**src/rtl/neuron_pkg.sv**
```systemverilog
// neuron_pkg: shared state encoding and saturation limits for the neuron accumulator
package neuron_pkg;
    typedef enum logic [1:0] {IDLE, ACCUM, DONE} acc_state_t;
    function automatic longint sat_max(input int w);
        return (longint'(1) <<< (w - 1)) - 1;
    endfunction
    function automatic longint sat_min(input int w);
        return -(longint'(1) <<< (w - 1));
    endfunction
endpackage

```
**src/rtl/neuron_accumulator_sat_add.sv**
```systemverilog
// sat_add: signed ACC_W + IN_W add with overflow flag and optional saturation
module sat_add
    import neuron_pkg::*;
#(
    parameter int ACC_W = 16,
    parameter int IN_W = 8,
    parameter bit SAT_EN = 1'b1
) (
    input  logic signed [ACC_W-1:0] a,
    input  logic signed [IN_W-1:0]  b,
    output logic signed [ACC_W-1:0] sum,
    output logic                    ovf
);
    localparam logic signed [ACC_W-1:0] MAX_V = ACC_W'(sat_max(ACC_W));
    localparam logic signed [ACC_W-1:0] MIN_V = ACC_W'(sat_min(ACC_W));
    logic signed [ACC_W:0] full;
    assign full = {a[ACC_W-1], a} + {{(ACC_W + 1 - IN_W){b[IN_W-1]}}, b};
    assign ovf = full[ACC_W] != full[ACC_W-1];
    assign sum = (ovf && SAT_EN) ? (full[ACC_W] ? MIN_V : MAX_V) : full[ACC_W-1:0];
endmodule

```
**src/rtl/neuron_accumulator.sv**
```systemverilog
// neuron_accumulator: handshaked bias-plus-samples accumulator producing one signed sum per transaction
module neuron_accumulator
    import neuron_pkg::*;
#(
    parameter int ACC_W = 16,
    parameter int IN_W = 8,
    parameter int N_MAX = 16,
    parameter bit SAT_EN = 1'b1,
    localparam int LEN_W = $clog2(N_MAX + 1)
) (
    input  logic                    clk,
    input  logic                    rst,
    input  logic                    start,
    input  logic signed [ACC_W-1:0] bias,
    input  logic [LEN_W-1:0]        len,
    input  logic                    in_valid,
    output logic                    in_ready,
    input  logic signed [IN_W-1:0]  in_data,
    output logic                    out_valid,
    input  logic                    out_ready,
    output logic signed [ACC_W-1:0] out_sum,
    output logic                    out_ovf,
    output logic                    busy
);
    localparam logic [LEN_W-1:0] N_MAX_L = LEN_W'(N_MAX);
    if (ACC_W <= IN_W || N_MAX < 1) begin : g_param_chk
        $error("neuron_accumulator: need ACC_W > IN_W and N_MAX >= 1");
    end
    acc_state_t state;
    logic signed [ACC_W-1:0] acc, add_sum;
    logic [LEN_W-1:0] cnt, len_c;
    logic ovf, add_ovf;
    assign len_c = (len > N_MAX_L) ? N_MAX_L : len;
    assign out_sum = acc;
    assign out_ovf = ovf;
    sat_add #(.ACC_W(ACC_W), .IN_W(IN_W), .SAT_EN(SAT_EN)) u_add (
        .a(acc), .b(in_data), .sum(add_sum), .ovf(add_ovf)
    );
    always_ff @(posedge clk) begin
        if (rst) begin
            state <= IDLE;
            acc <= '0;
            cnt <= '0;
            ovf <= 1'b0;
            in_ready <= 1'b0;
            out_valid <= 1'b0;
            busy <= 1'b0;
        end else begin
            case (state)
                IDLE: if (start) begin
                    acc <= bias;
                    cnt <= len_c;
                    ovf <= 1'b0;
                    busy <= 1'b1;
                    state <= (len_c == '0) ? DONE : ACCUM;
                    in_ready <= len_c != '0;
                    out_valid <= len_c == '0;
                end
                ACCUM: if (in_valid) begin
                    acc <= add_sum;
                    ovf <= ovf | add_ovf;
                    cnt <= cnt - LEN_W'(1);
                    if (cnt == LEN_W'(1)) begin
                        state <= DONE;
                        in_ready <= 1'b0;
                        out_valid <= 1'b1;
                    end
                end
                DONE: if (out_ready) begin
                    state <= IDLE;
                    out_valid <= 1'b0;
                    busy <= 1'b0;
                end
                default: state <= IDLE;
            endcase
        end
    end
endmodule

```
**config.mk**
```make
export PLATFORM = asap7
export DESIGN_NAME = neuron_accumulator
export DESIGN_NICKNAME = d
export VERILOG_FILES = /design/src/rtl/neuron_pkg.sv /design/src/rtl/neuron_accumulator_sat_add.sv /design/src/rtl/neuron_accumulator.sv
export SDC_FILE = /design/constraint.sdc
export NUM_CORES = 1
export LEC_CHECK = 0
export ABC_AREA = 1
export BUFFER_PORTS_ARGS = -buffer_cell BUFx4_ASAP7_75t_R
export CORE_ASPECT_RATIO = 0.7
export CORE_MARGIN = 1.2
export CORE_UTILIZATION = 52
export CORNER = WC
export DETAILED_ROUTE_END_ITERATION = 16
export GPL_TIMING_DRIVEN = 0
export HOLD_SLACK_MARGIN = 6.0
export PLACE_DENSITY = 0.79
export SLEW_MARGIN = 20
export SYNTH_ARGS = -nofsm -noshare
export SYNTH_HDL_FRONTEND = slang
export SYNTH_SLANG_ARGS = --single-unit
```
**constraint.sdc**
```tcl
# times in ps, capacitances in fF
create_clock -name clk -period 700 [get_ports clk]
set_input_delay 140 -clock clk [delete_from_list [all_inputs] [get_ports clk]]
set_output_delay 140 -clock clk [all_outputs]
set_load 3 [all_outputs]
```
==> results of run 1 <==
==> state kept, by name, summed over array words and instances, names as in the netlist <==
| name | flops |
|---|---|
| in_ready | 1 |
| out_sum | 16 |
| out_ovf | 1 |
| out_valid | 1 |
| busy | 1 |
| cnt | 5 |
| state | 2 |
==> cells in the final DEF, fill, tap and decap left out, types with 3 or more instances in the layout <==
cell                  netlist  final
BUFx2_ASAP7_75t_R           9     53
BUFx4_ASAP7_75t_R           0     52
INVx1_ASAP7_75t_R          53     50
NAND2x1_ASAP7_75t_R        34     32
AOI21x1_ASAP7_75t_R        27     27
DFFHQNx1_ASAP7_75t_R       27     27
AO21x1_ASAP7_75t_R         26     26
OA21x2_ASAP7_75t_R         23     23
OAI21x1_ASAP7_75t_R        22     22
NOR2x1_ASAP7_75t_R         24     21
INVx2_ASAP7_75t_R          12     14
XOR2x2_ASAP7_75t_R         12     12
AND2x2_ASAP7_75t_R         13     12
BUFx3_ASAP7_75t_R           3     12
AND3x1_ASAP7_75t_R         11     11
XNOR2x2_ASAP7_75t_R        10     10
NOR2x2_ASAP7_75t_R          4      7
OR3x1_ASAP7_75t_R           5      5
OA211x2_ASAP7_75t_R         4      4
AOI221x1_ASAP7_75t_R        4      4
OAI22x1_ASAP7_75t_R         3      3
XOR2x1_ASAP7_75t_R          3      3
==> path summary, 6_finish.rpt <==
| path | to | slack [ps] | depth (start not counted) |
|---|---|---|---|
| hold / removal | out_sum[12] | 89 | 2 |
| setup reg to reg | out_sum[3] | 4 | 16 |
| hold reg to reg | cnt[3] | 98 | 1 |
| setup / recovery | out_sum[3] | -0.9 | 19 |
==> timing repair <==
action	in CTS	in global routing
setup buffers	29	21
resized for setup	4	7
setup endpoints to repair	15	12
pin swaps	10	12
==> layout make-up <==
type | count | share of cell area
Buffer | 14 | 0.0261
Clock buffer | 4 | 0.0129
Inverter | 66 | 0.0627
Multi-Input combinational cell | 243 | 0.536
Sequential cell | 27 | 0.155
Tap cell | 52 | 0.0298
Timing Repair Buffer | 102 | 0.178
==> per-layer routing <==
metal | global-route usage | part of all wire | up-vias
M7 | 0 | 0 | -
M6 | 0 | 0 | 0
M5 | 0.0174 | 0.027 | 0
M4 | 0.0186 | 0.10 | 32
M3 | 0.165 | 0.45 | 190
M2 | 0.224 | 0.42 | 1772
M1 | - | - | 1342
==> through the flow <==
| stage | hold slack, ps | util |
|---|---|---|
| after detailed placement | 97.1 | 0.636 |
| after global routing | 84.0 | 0.703 |
| after floorplan | 92.2 | - |
| final | 89.4 | 0.703 |
| after global placement | 97.5 | 0.636 |
| after CTS | 85.6 | 0.678 |
==> logic make-up (layout without fill, tap and decap cells) <==
logic type | count (synthesis) | count (layout) | synth area share
buffers and inverters | 80 | 186 | 0.111
XOR/XNOR | 25 | 25 | 0.104
adder cells (fa/ha/maj) | 3 | 3 | 0.0138
flip-flops | 27 | 27 | 0.201
AO/OA/AOI/OAI | 118 | 118 | 0.340
AND/OR/NAND/NOR | 97 | 97 | 0.231
==> worst max-delay path, delay by kind of cell <==
family,cells,cell delay (ps)
adders and majority gates,1,80
AOI/OAI and AO/OA,6,169
buffers and inverters,5,128
and+or+nand+nor,6,189
xor gates and xnor gates,1,52
==> power breakdown <==
group	switching [W]	internal, W
Combinational	0.000155	0.000147
Clock	0.0000117	0.0000147
Sequential	0.0000133	0.0000610
Total	0.000180	0.000222
==> results.json, run 1 <==
{
  "die-height_um": 9.66,
  "timing.final.max_slew_violations": 0,
  "placed_cell_areas_sq_um": 46.1,
  "cts.root.buffer_cell": "BUFx2_ASAP7_75t_R",
  "antenna_violating_nets_post_route": 0,
  "synth_seq_area_share": 0.201,
  "globalRouteTotalUtil": 0.0883,
  "vias": 3336,
  "grt_pass1_wl_mm": 1.41,
  "cts_max_path_buffers": 2,
  "cp-end-kind": "register",
  "synthesis.nets": 386,
  "start_kind": "input port",
  "clk_transition_reported_paths_ps": 74,
  "worst-endpoint-arrival_ps": 761,
  "crit_path_max_fanout": 6,
  "routed_via_density": 6.57,
  "fin_cells": 508,
  "maxCapViolations": 0,
  "synthDominantAreaCellType": "DFFHQNx1_ASAP7_75t_R",
  "final_ws_setup_ps": -0.869,
  "n_antenna_cell": 0,
  "skew_ps": 9.69,
  "synth_flop_cell": "DFFHQNx1_ASAP7_75t_R",
  "synth-warning-count": 1,
  "yosysUniqueCellTypes": 35,
  "setup.worst_path.start": "in_data[7]",
  "detail_route.wirelength_um": 888,
  "nNetsFinal": 493,
  "post_route_cells_drive_above_1_share": 0.463,
  "p_total_w": 0.000403,
  "dp.final_hpwl_um": 708,
  "min-delay-start": "rst",
  "wl_m4_um": 89,
  "cpPeakStageDelay_ps": 80,
  "numCtsBuffers": 3,
  "insertion_delay_to_the_later_sink_of_the_worst_skew_pair_ps": 81,
  "setup_viol": 1,
  "postSynth.asyncResetShare": 0,
  "htree_levels": 1,
  "gp_congestion": 0.599,
  "synth_top_area_frac": 0.201,
  "i_o_pins": 54,
  "synth.ff_latch_count": 27,
  "cts_num_sinks": 27,
  "global_route.overflow_total": 0,
  "grt_max_degree": 17,
  "max_frequency_mhz": 1430,
  "row_count": 26,
  "final.period_utilization": 1.00,
  "power_leakage_nw": 625,
  "layout.area.seq_sq_um": 7.87,
  "pre_cts_slack_ps": -153,
  "cts_hold_buffers": 0,
  "firstDrtPassIters": 4,
  "postLayoutCellArea_sq_um": 50.9,
  "post_synthesis_instance_area_sq_um": 39.1,
  "cell_count_after_synthesis": 350,
  "area.growth.synth_to_final_pct": 30.2,
  "detail_route.iter0.violations": 41,
  "m2_length_um": 373,
  "violations": "setup timing",
  "multi_input_area_sq_um": 27.3,
  "grt_pass1_vias": 3037,
  "worst_pin_slew_ps": 110,
  "fin_tns_setup_ps": -0.869,
  "cell_with_the_largest_stage_delay_on_the_worst_path": "FAx1_ASAP7_75t_R",
  "yosys-top-cells-count": "53 x INVx1_ASAP7_75t_R, 34 x NAND2x1_ASAP7_75t_R, 27 x AOI21x1_ASAP7_75t_R, 27 x DFFHQNx1_ASAP7_75t_R, 26 x AO21x1_ASAP7_75t_R",
  "critical_path.most_common_cell": "INVx2_ASAP7_75t_R",
  "worstPathCellList": "BUFx4 -> XNOR2x2 -> INVx2 -> NOR2x2 -> AND2x4 -> INVx2 -> OAI21x1 -> AOI21x1 -> OR3x1 -> AND2x2 -> FAx1 -> NOR2x1 -> BUFx3 -> NOR2x2 -> INVx2 -> AO21x1 -> AO21x1 -> AO22x2 -> AOI21x1",
  "outcome": "finished, violations left",
  "critPathKind": "in -> reg",
  "crit-reg2reg-launch": "out_sum[3]",
  "yosysMostFrequentCell": "INVx1_ASAP7_75t_R",
  "rsz_0062_raised_after_global_routing": "yes",
  "layout_min_cycle_time_ps": 701,
  "port_buffers": 52,
  "fin_hold_viols": 0,
  "route.detailed.drc": 0,
  "fillCellCount": 384,
  "placed_cells_incl_taps": 454,
  "routed_wire_length_on_m3_um": 402,
  "vdd_drop_max_uv": 3040,
  "power_density_over_the_cells_mw_per_mm2": 7910,
  "fp.dieArea_sq_um": 123,
  "design.core.area_sq_um": 72.4,
  "routed_wirelength_normalized_by_instance_count_um": 1.75,
  "cts_tree": "done",
  "crit_required_ps": 760,
  "slew_headroom": 0.658,
  "fp.dieW_um": 12.8,
  "synth.top_cells.by_area": "DFFHQNx1_ASAP7_75t_R 20%, AOI21x1_ASAP7_75t_R 8.1%, NAND2x1_ASAP7_75t_R 7.6%, OAI21x1_ASAP7_75t_R 6.6%, OA21x2_ASAP7_75t_R 6.0%",
  "min-delay-path-class": "in -> reg",
  "post_synth.cell_area_avg_sq_um": 0.112,
  "starting_density_of_the_core": 0.540
}
Power figures use the tool's default switching activity.
==> run 2, diff against run 1 <==
REMOVE_ABC_BUFFERS = 1   (was unset)
clock period = 610 ps   (was 700 ps; I/O delays follow)
==> run 2 against run 1 <==
  * The flow still finishes with violations (setup timing)
  * Setup slack got worse by 120 ps
  * Clock power rose by 17%
  * Utilization fell by 0.79 points
  * Combinational power rose by 16%
  * Sequential cell count did not move
  * First-iteration DRC count fell by 20%
  * Sequential share of layout area rose by 0.20 points
  * Largest cell class unchanged
  * Global-route usage fell by 0.085 points
  * Critical endpoint unchanged
  * Clock-buffer cell count did not move
  * Final area fell by 1.1%
  * Die area did not move
  * Via count barely moved
==> results.json, run 2 (synthesis results as in run 1) <==
{
  "outcome": "finished, violations left",
  "violations": "setup timing",
  "skew_ps": 9.59,
  "numCtsBuffers": 3,
  "antenna_violating_nets_post_route": 0,
  "fin_cells": 495,
  "final.period_utilization": 1.19,
  "setup.reg_to_reg.worst_slack_ps": -118,
  "cts_max_path_buffers": 2,
  "worstPathCellList": "BUFx3 -> XNOR2x2 -> AO21x1 -> AOI21x1 -> OAI21x1 -> AOI21x1 -> OR3x1 -> AND2x2 -> FAx1 -> NOR2x1 -> BUFx3 -> NOR2x2 -> INVx2 -> AO21x1 -> AO21x1 -> AO22x1 -> AOI21x1",
  "row_count": 26,
  "fp.dieW_um": 12.8,
  "clk_transition_reported_paths_ps": 82,
  "crit-reg2reg-launch": "out_sum[6]",
  "power_density_over_the_cells_mw_per_mm2": 9270,
  "vias": 3337,
  "timing.final.max_slew_violations": 0,
  "firstDrtPassIters": 4,
  "whs_endpoint": "out_sum[12]",
  "grt_pass1_vias": 3065,
  "maxCapViolations": 0,
  "critPathKind": "reg -> reg",
  "fp.dieArea_sq_um": 123,
  "cts.root.buffer_cell": "BUFx2_ASAP7_75t_R",
  "grt_pass1_wl_mm": 1.41,
  "cpPeakStageDelay_ps": 101,
  "global_route.overflow_total": 0,
  "final_ws_setup_ps": -118,
  "start_kind": "register",
  "m2_length_um": 358,
  "routed_wire_length_on_m3_um": 410,
  "post_route_cells_drive_above_1_share": 0.445,
  "cts_hold_buffers": 0,
  "nNetsFinal": 480,
  "vdd_drop_max_uv": 3420,
  "fillCellCount": 381,
  "gp_congestion": 0.590,
  "final_util": 0.696,
  "cp_top_delay_family": "compound AO/OA/AOI/OAI gates",
  "port_buffers": 53,
  "detail_route.iter0.violations": 33,
  "setup_viol": 16,
  "final_cell_mix": "52 x BUFx4_ASAP7_75t_R, 50 x INVx1_ASAP7_75t_R, 33 x NAND2x1_ASAP7_75t_R, 33 x BUFx2_ASAP7_75t_R, 27 x AOI21x1_ASAP7_75t_R",
  "htree_levels": 1,
  "leading_cell_type_in_the_layout_fill_and_taps_excluded": "BUFx4_ASAP7_75t_R",
  "max_frequency_mhz": 1370,
  "slew_headroom": 0.563,
  "min-delay-start": "rst",
  "largest_register_ffs": 16,
  "route.detailed.drc": 0,
  "cp-end-kind": "register",
  "design.core.area_sq_um": 72.4,
  "routed_wirelength_normalized_by_instance_count_um": 1.80,
  "cts_tree": "done",
  "routed_via_density": 6.74,
  "crit_path_max_fanout": 3,
  "starting_density_of_the_core": 0.540,
  "multi_input_area_sq_um": 27.2,
  "i_o_pins": 54,
  "reg2reg_depth": 17,
  "globalRouteTotalUtil": 0.0875,
  "layout.area.seq_sq_um": 7.89,
  "crit_required_ps": 670,
  "grt_max_degree": 23,
  "worst-endpoint-arrival_ps": 788,
  "wl_m4_um": 89,
  "hold_depth": 2,
  "rsz_0062_raised_after_global_routing": "yes",
  "whs_ps": 77.7,
  "reg2reg_to": "out_sum[3]",
  "worst_pin_slew_ps": 140,
  "layout_min_cycle_time_ps": 728,
  "detail_route.wirelength_um": 890,
  "n_antenna_cell": 0,
  "cts_num_sinks": 27,
  "cell_with_the_largest_stage_delay_on_the_worst_path": "DFFHQNx1_ASAP7_75t_R",
  "area.growth.synth_to_final_pct": 28.7,
  "insertion_delay_to_the_later_sink_of_the_worst_skew_pair_ps": 82,
  "pre_cts_slack_ps": -261,
  "critical_path.n_buffers_inverters": 3,
  "min-delay-path-class": "in -> reg",
  "fin_tns_setup_ps": -1300,
  "die-height_um": 9.66,
  "dp.final_hpwl_um": 664,
  "fin_hold_viols": 0,
  "power_leakage_nw": 622,
  "placed_cells_incl_taps": 444
}
==> run 2: cell count changes in the layout (fill, tap and decap cells not counted), sizes merged <==
cell,change
BUF,-13
==> run 2: layout make-up <==
cell class                      instances  share of cell area
Sequential cell                        27               0.157
Inverter                               66              0.0637
Timing Repair Buffer                  103               0.196
Tap cell                               52              0.0301
Clock buffer                            4              0.0130
Multi-Input combinational cell        243               0.540
==> run 2: report_power, final <==
| group | total (W) | internal [W] | switching [W] |
|---|---|---|---|
| logic | 0.000351 | 0.000172 | 0.000179 |
| clock network | 0.0000310 | 0.0000169 | 0.0000141 |
| registers | 0.0000851 | 0.0000702 | 0.0000148 |
| total | 0.000467 | 0.000259 | 0.000207 |
==> run 2: how the worst max path moves through the flow <==
stage / start / endpoint / cells after the start
2_1_floorplan: in_data[7] / out_sum[3] / 17
3_3_place_gp: in_data[7] / out_sum[3] / 18
3_5_place_dp: in_data[7] / out_sum[3] / 18
4_1_cts: out_sum[6] / out_sum[3] / 17
5_1_grt: out_sum[6] / out_sum[3] / 17
6_report: out_sum[6] / out_sum[3] / 17
==> run 2: timing repair <==
item,in CTS,in global routing
setup buffers,39,8
endpoints found under the setup margin,16,17
pin swaps,14,13
resized for setup,18,8
==> run 2: metal layers <==
metal / part of all wire / GRT usage / vias up
M1: - / - / 1314
M7: 0 / 0 / -
M6: 0 / 0 / 0
M4: 0.10 / 0.0170 / 37
M2: 0.40 / 0.216 / 1766
M5: 0.035 / 0.0216 / 0
M3: 0.46 / 0.167 / 220
==> run 2: per-stage QoR <==
step	power, W	cell area [sq um]
floorplan	0.000322	37.9
global placement	0.000372	44.8
detailed placement	0.000378	45.2
CTS	0.000452	49.5
global route	0.000485	50.4
finish	0.000467	50.4
==> run 3, diff against run 2 <==
CORE_ASPECT_RATIO = 1.1   (was 0.7)
==> run 3 against run 2 <==
  * The run still ends with setup timing unresolved
  * First-iteration DRC count rose by 120%
  * Hold slack better by 1.8 ps
  * Critical path depth unchanged
  * Clock power down 26%
  * Clock-buffer cell count unchanged
  * Utilization shrank 0.65 points
  * Maximum frequency is 2.7% higher
  * Sequential cell count is the same
  * Power decreased by 2.2%
  * Via count is 1.7% lower
  * Non-clock buffer count is the same
  * Largest power group unchanged
==> results.json, run 3 (synthesis results as in run 1) <==
{
  "cts_num_sinks": 27,
  "grt_max_degree": 23,
  "post_route_cells_drive_above_1_share": 0.447,
  "insertion_delay_to_the_later_sink_of_the_worst_skew_pair_ps": 82,
  "cell_with_the_largest_stage_delay_on_the_worst_path": "DFFHQNx1_ASAP7_75t_R",
  "vdd_drop_max_uv": 2470,
  "row_count": 33,
  "fp.dieW_um": 10.7,
  "clk_transition_reported_paths_ps": 80,
  "whs_ps": 79.5,
  "cts_tree": "done",
  "dp.final_hpwl_um": 644,
  "critPathKind": "reg -> reg",
  "crit_required_ps": 669,
  "layout_min_cycle_time_ps": 709,
  "route.detailed.drc": 0,
  "starting_density_of_the_core": 0.535,
  "routed_via_density": 6.44,
  "fin_tns_setup_ps": -1250,
  "skew_ps": 9.78,
  "i_o_pins": 54,
  "final_cell_mix": "52 x BUFx4_ASAP7_75t_R, 49 x INVx1_ASAP7_75t_R, 39 x BUFx2_ASAP7_75t_R",
  "power_report.internal_total_w": 0.000250,
  "slew_headroom": 0.546,
  "fin_hold_viols": 0,
  "power.switching_w": 0.000206,
  "detail_route.wirelength_um": 855,
  "rsz_0062_raised_after_global_routing": "yes",
  "hold_depth": 2,
  "crit_path_max_fanout": 3,
  "cts.root.buffer_cell": "BUFx2_ASAP7_75t_R",
  "cts_hold_buffers": 0,
  "firstDrtPassIters": 4,
  "maxCapViolations": 0,
  "fp.dieArea_sq_um": 123,
  "start_kind": "register",
  "port_buffers": 53,
  "htree_levels": 1,
  "cp-end-kind": "register",
  "grt_pass1_vias": 3178,
  "worst_pin_slew_ps": 145,
  "power_share_of_the_combinational_group": 0.764,
  "worst-endpoint-arrival_ps": 768,
  "vias": 3280,
  "antenna_violating_nets_post_route": 0,
  "pre_cts_slack_ps": -255,
  "setup_viol": 16,
  "gp_congestion": 0.574,
  "max_frequency_mhz": 1410,
  "timing.final.max_slew_violations": 0,
  "clkPwrFrac": 0.050,
  "global_route.overflow_total": 0,
  "design.core.area_sq_um": 73.1,
  "routed_wirelength_normalized_by_instance_count_um": 1.68,
  "postLayoutCellArea_sq_um": 50.4,
  "min-delay-path-class": "in -> reg",
  "critical_path.most_common_cell": "INVx2_ASAP7_75t_R",
  "final_ws_setup_ps": -99.0,
  "leading_cell_type_in_the_layout_fill_and_taps_excluded": "BUFx4_ASAP7_75t_R",
  "grt_pass1_wl_mm": 1.39,
  "outcome": "finished, violations left",
  "globalRouteTotalUtil": 0.0856,
  "area.growth.synth_to_final_pct": 28.8,
  "die-height_um": 11.5,
  "largest_register_ffs": 16,
  "power.share.switching": 0.451,
  "numCtsBuffers": 3,
  "n_antenna_cell": 0,
  "final.period_utilization": 1.16,
  "nNetsFinal": 480,
  "detail_route.iter0.violations": 72,
  "placed_cell_areas_sq_um": 45.6,
  "power_density_over_the_cells_mw_per_mm2": 9060,
  "power_frac_seq": 0.186,
  "worstPathCellList": "XNOR2x2 -> INVx2 -> NOR2x2 -> AND2x4 -> INVx2 -> OAI21x1 -> AOI21x1 -> OR3x1 -> AND2x2 -> FAx1 -> AND2x2 -> NOR2x2 -> INVx2 -> AO21x1 -> AO21x1 -> AO22x1 -> AOI21x1",
  "violations": "setup timing",
  "reg2reg_depth": 17,
  "power_leakage_nw": 612,
  "cpPeakStageDelay_ps": 101,
  "cts_max_path_buffers": 2
}
## run 3: worst paths after layout
path / start / endpoint / slack [ps]
worst max-delay path: out_sum[8] / out_sum[3] / -99
worst min-delay path: rst / state[1] / 80
worst max register to register: out_sum[8] / out_sum[3] / -99
worst min register to register: cnt[3] / cnt[3] / 97
## run 3: per-layer routing
metal | GRT usage | share of wire | routed length, um | vias to the layer above
M7 | 0 | 0 | 0 | -
M4 | 0.0183 | 0.092 | 79 | 36
M1 | - | - | - | 1317
M6 | 0 | 0 | 0 | 0
M3 | 0.184 | 0.53 | 449 | 182
M2 | 0.183 | 0.34 | 291 | 1745
M5 | 0.0272 | 0.040 | 34 | 0
## run 3: power groups by stage
stage | logic (W) | registers [W] | clock network [W]
floorplan | 0.000234 | 0.0000882 | 0
global placement | 0.000281 | 0.0000899 | 0
detailed placement | 0.000286 | 0.0000902 | 0
CTS | 0.000331 | 0.0000847 | 0.0000228
global route | 0.000363 | 0.0000862 | 0.0000242
finish | 0.000348 | 0.0000849 | 0.0000230
## run 3: final cells by class
class                   count  area [sq um]
flip-flops and latches     27          7.89
well taps                  66          1.92
inverters                  66          3.21
clock buffers               4         0.423
fillers                   373          22.7
repair buffers            103          9.74
multi-input cells         243          27.2
## run 3: repair_timing
action	CTS	global route
hold endpoints to repair	0	0
cloned	0	0
pin swaps	16	16
setup buffers	34	13
endpoints found under the setup margin	16	16
resized for setup	18	6
## run 3: critical path, delay by kind of cell, from the launching register on
family / cells / cell delay, ps
and+or+nand+nor: 6 / 214
adders and majority gates: 1 / 97
DFF: 1 / 101
AOI/OAI and AO/OA: 6 / 172
buffers and inverters: 3 / 46
xor gates and xnor gates: 1 / 55
## run 3: per-stage QoR
step | total power, W | util | cells
after global placement | 0.000371 | 0.619 | 455
after detailed placement | 0.000376 | 0.623 | 458
final | 0.000456 | 0.689 | 509
after floorplan | 0.000322 | - | 336
after global routing | 0.000474 | 0.689 | 509
after CTS | 0.000439 | 0.674 | 496
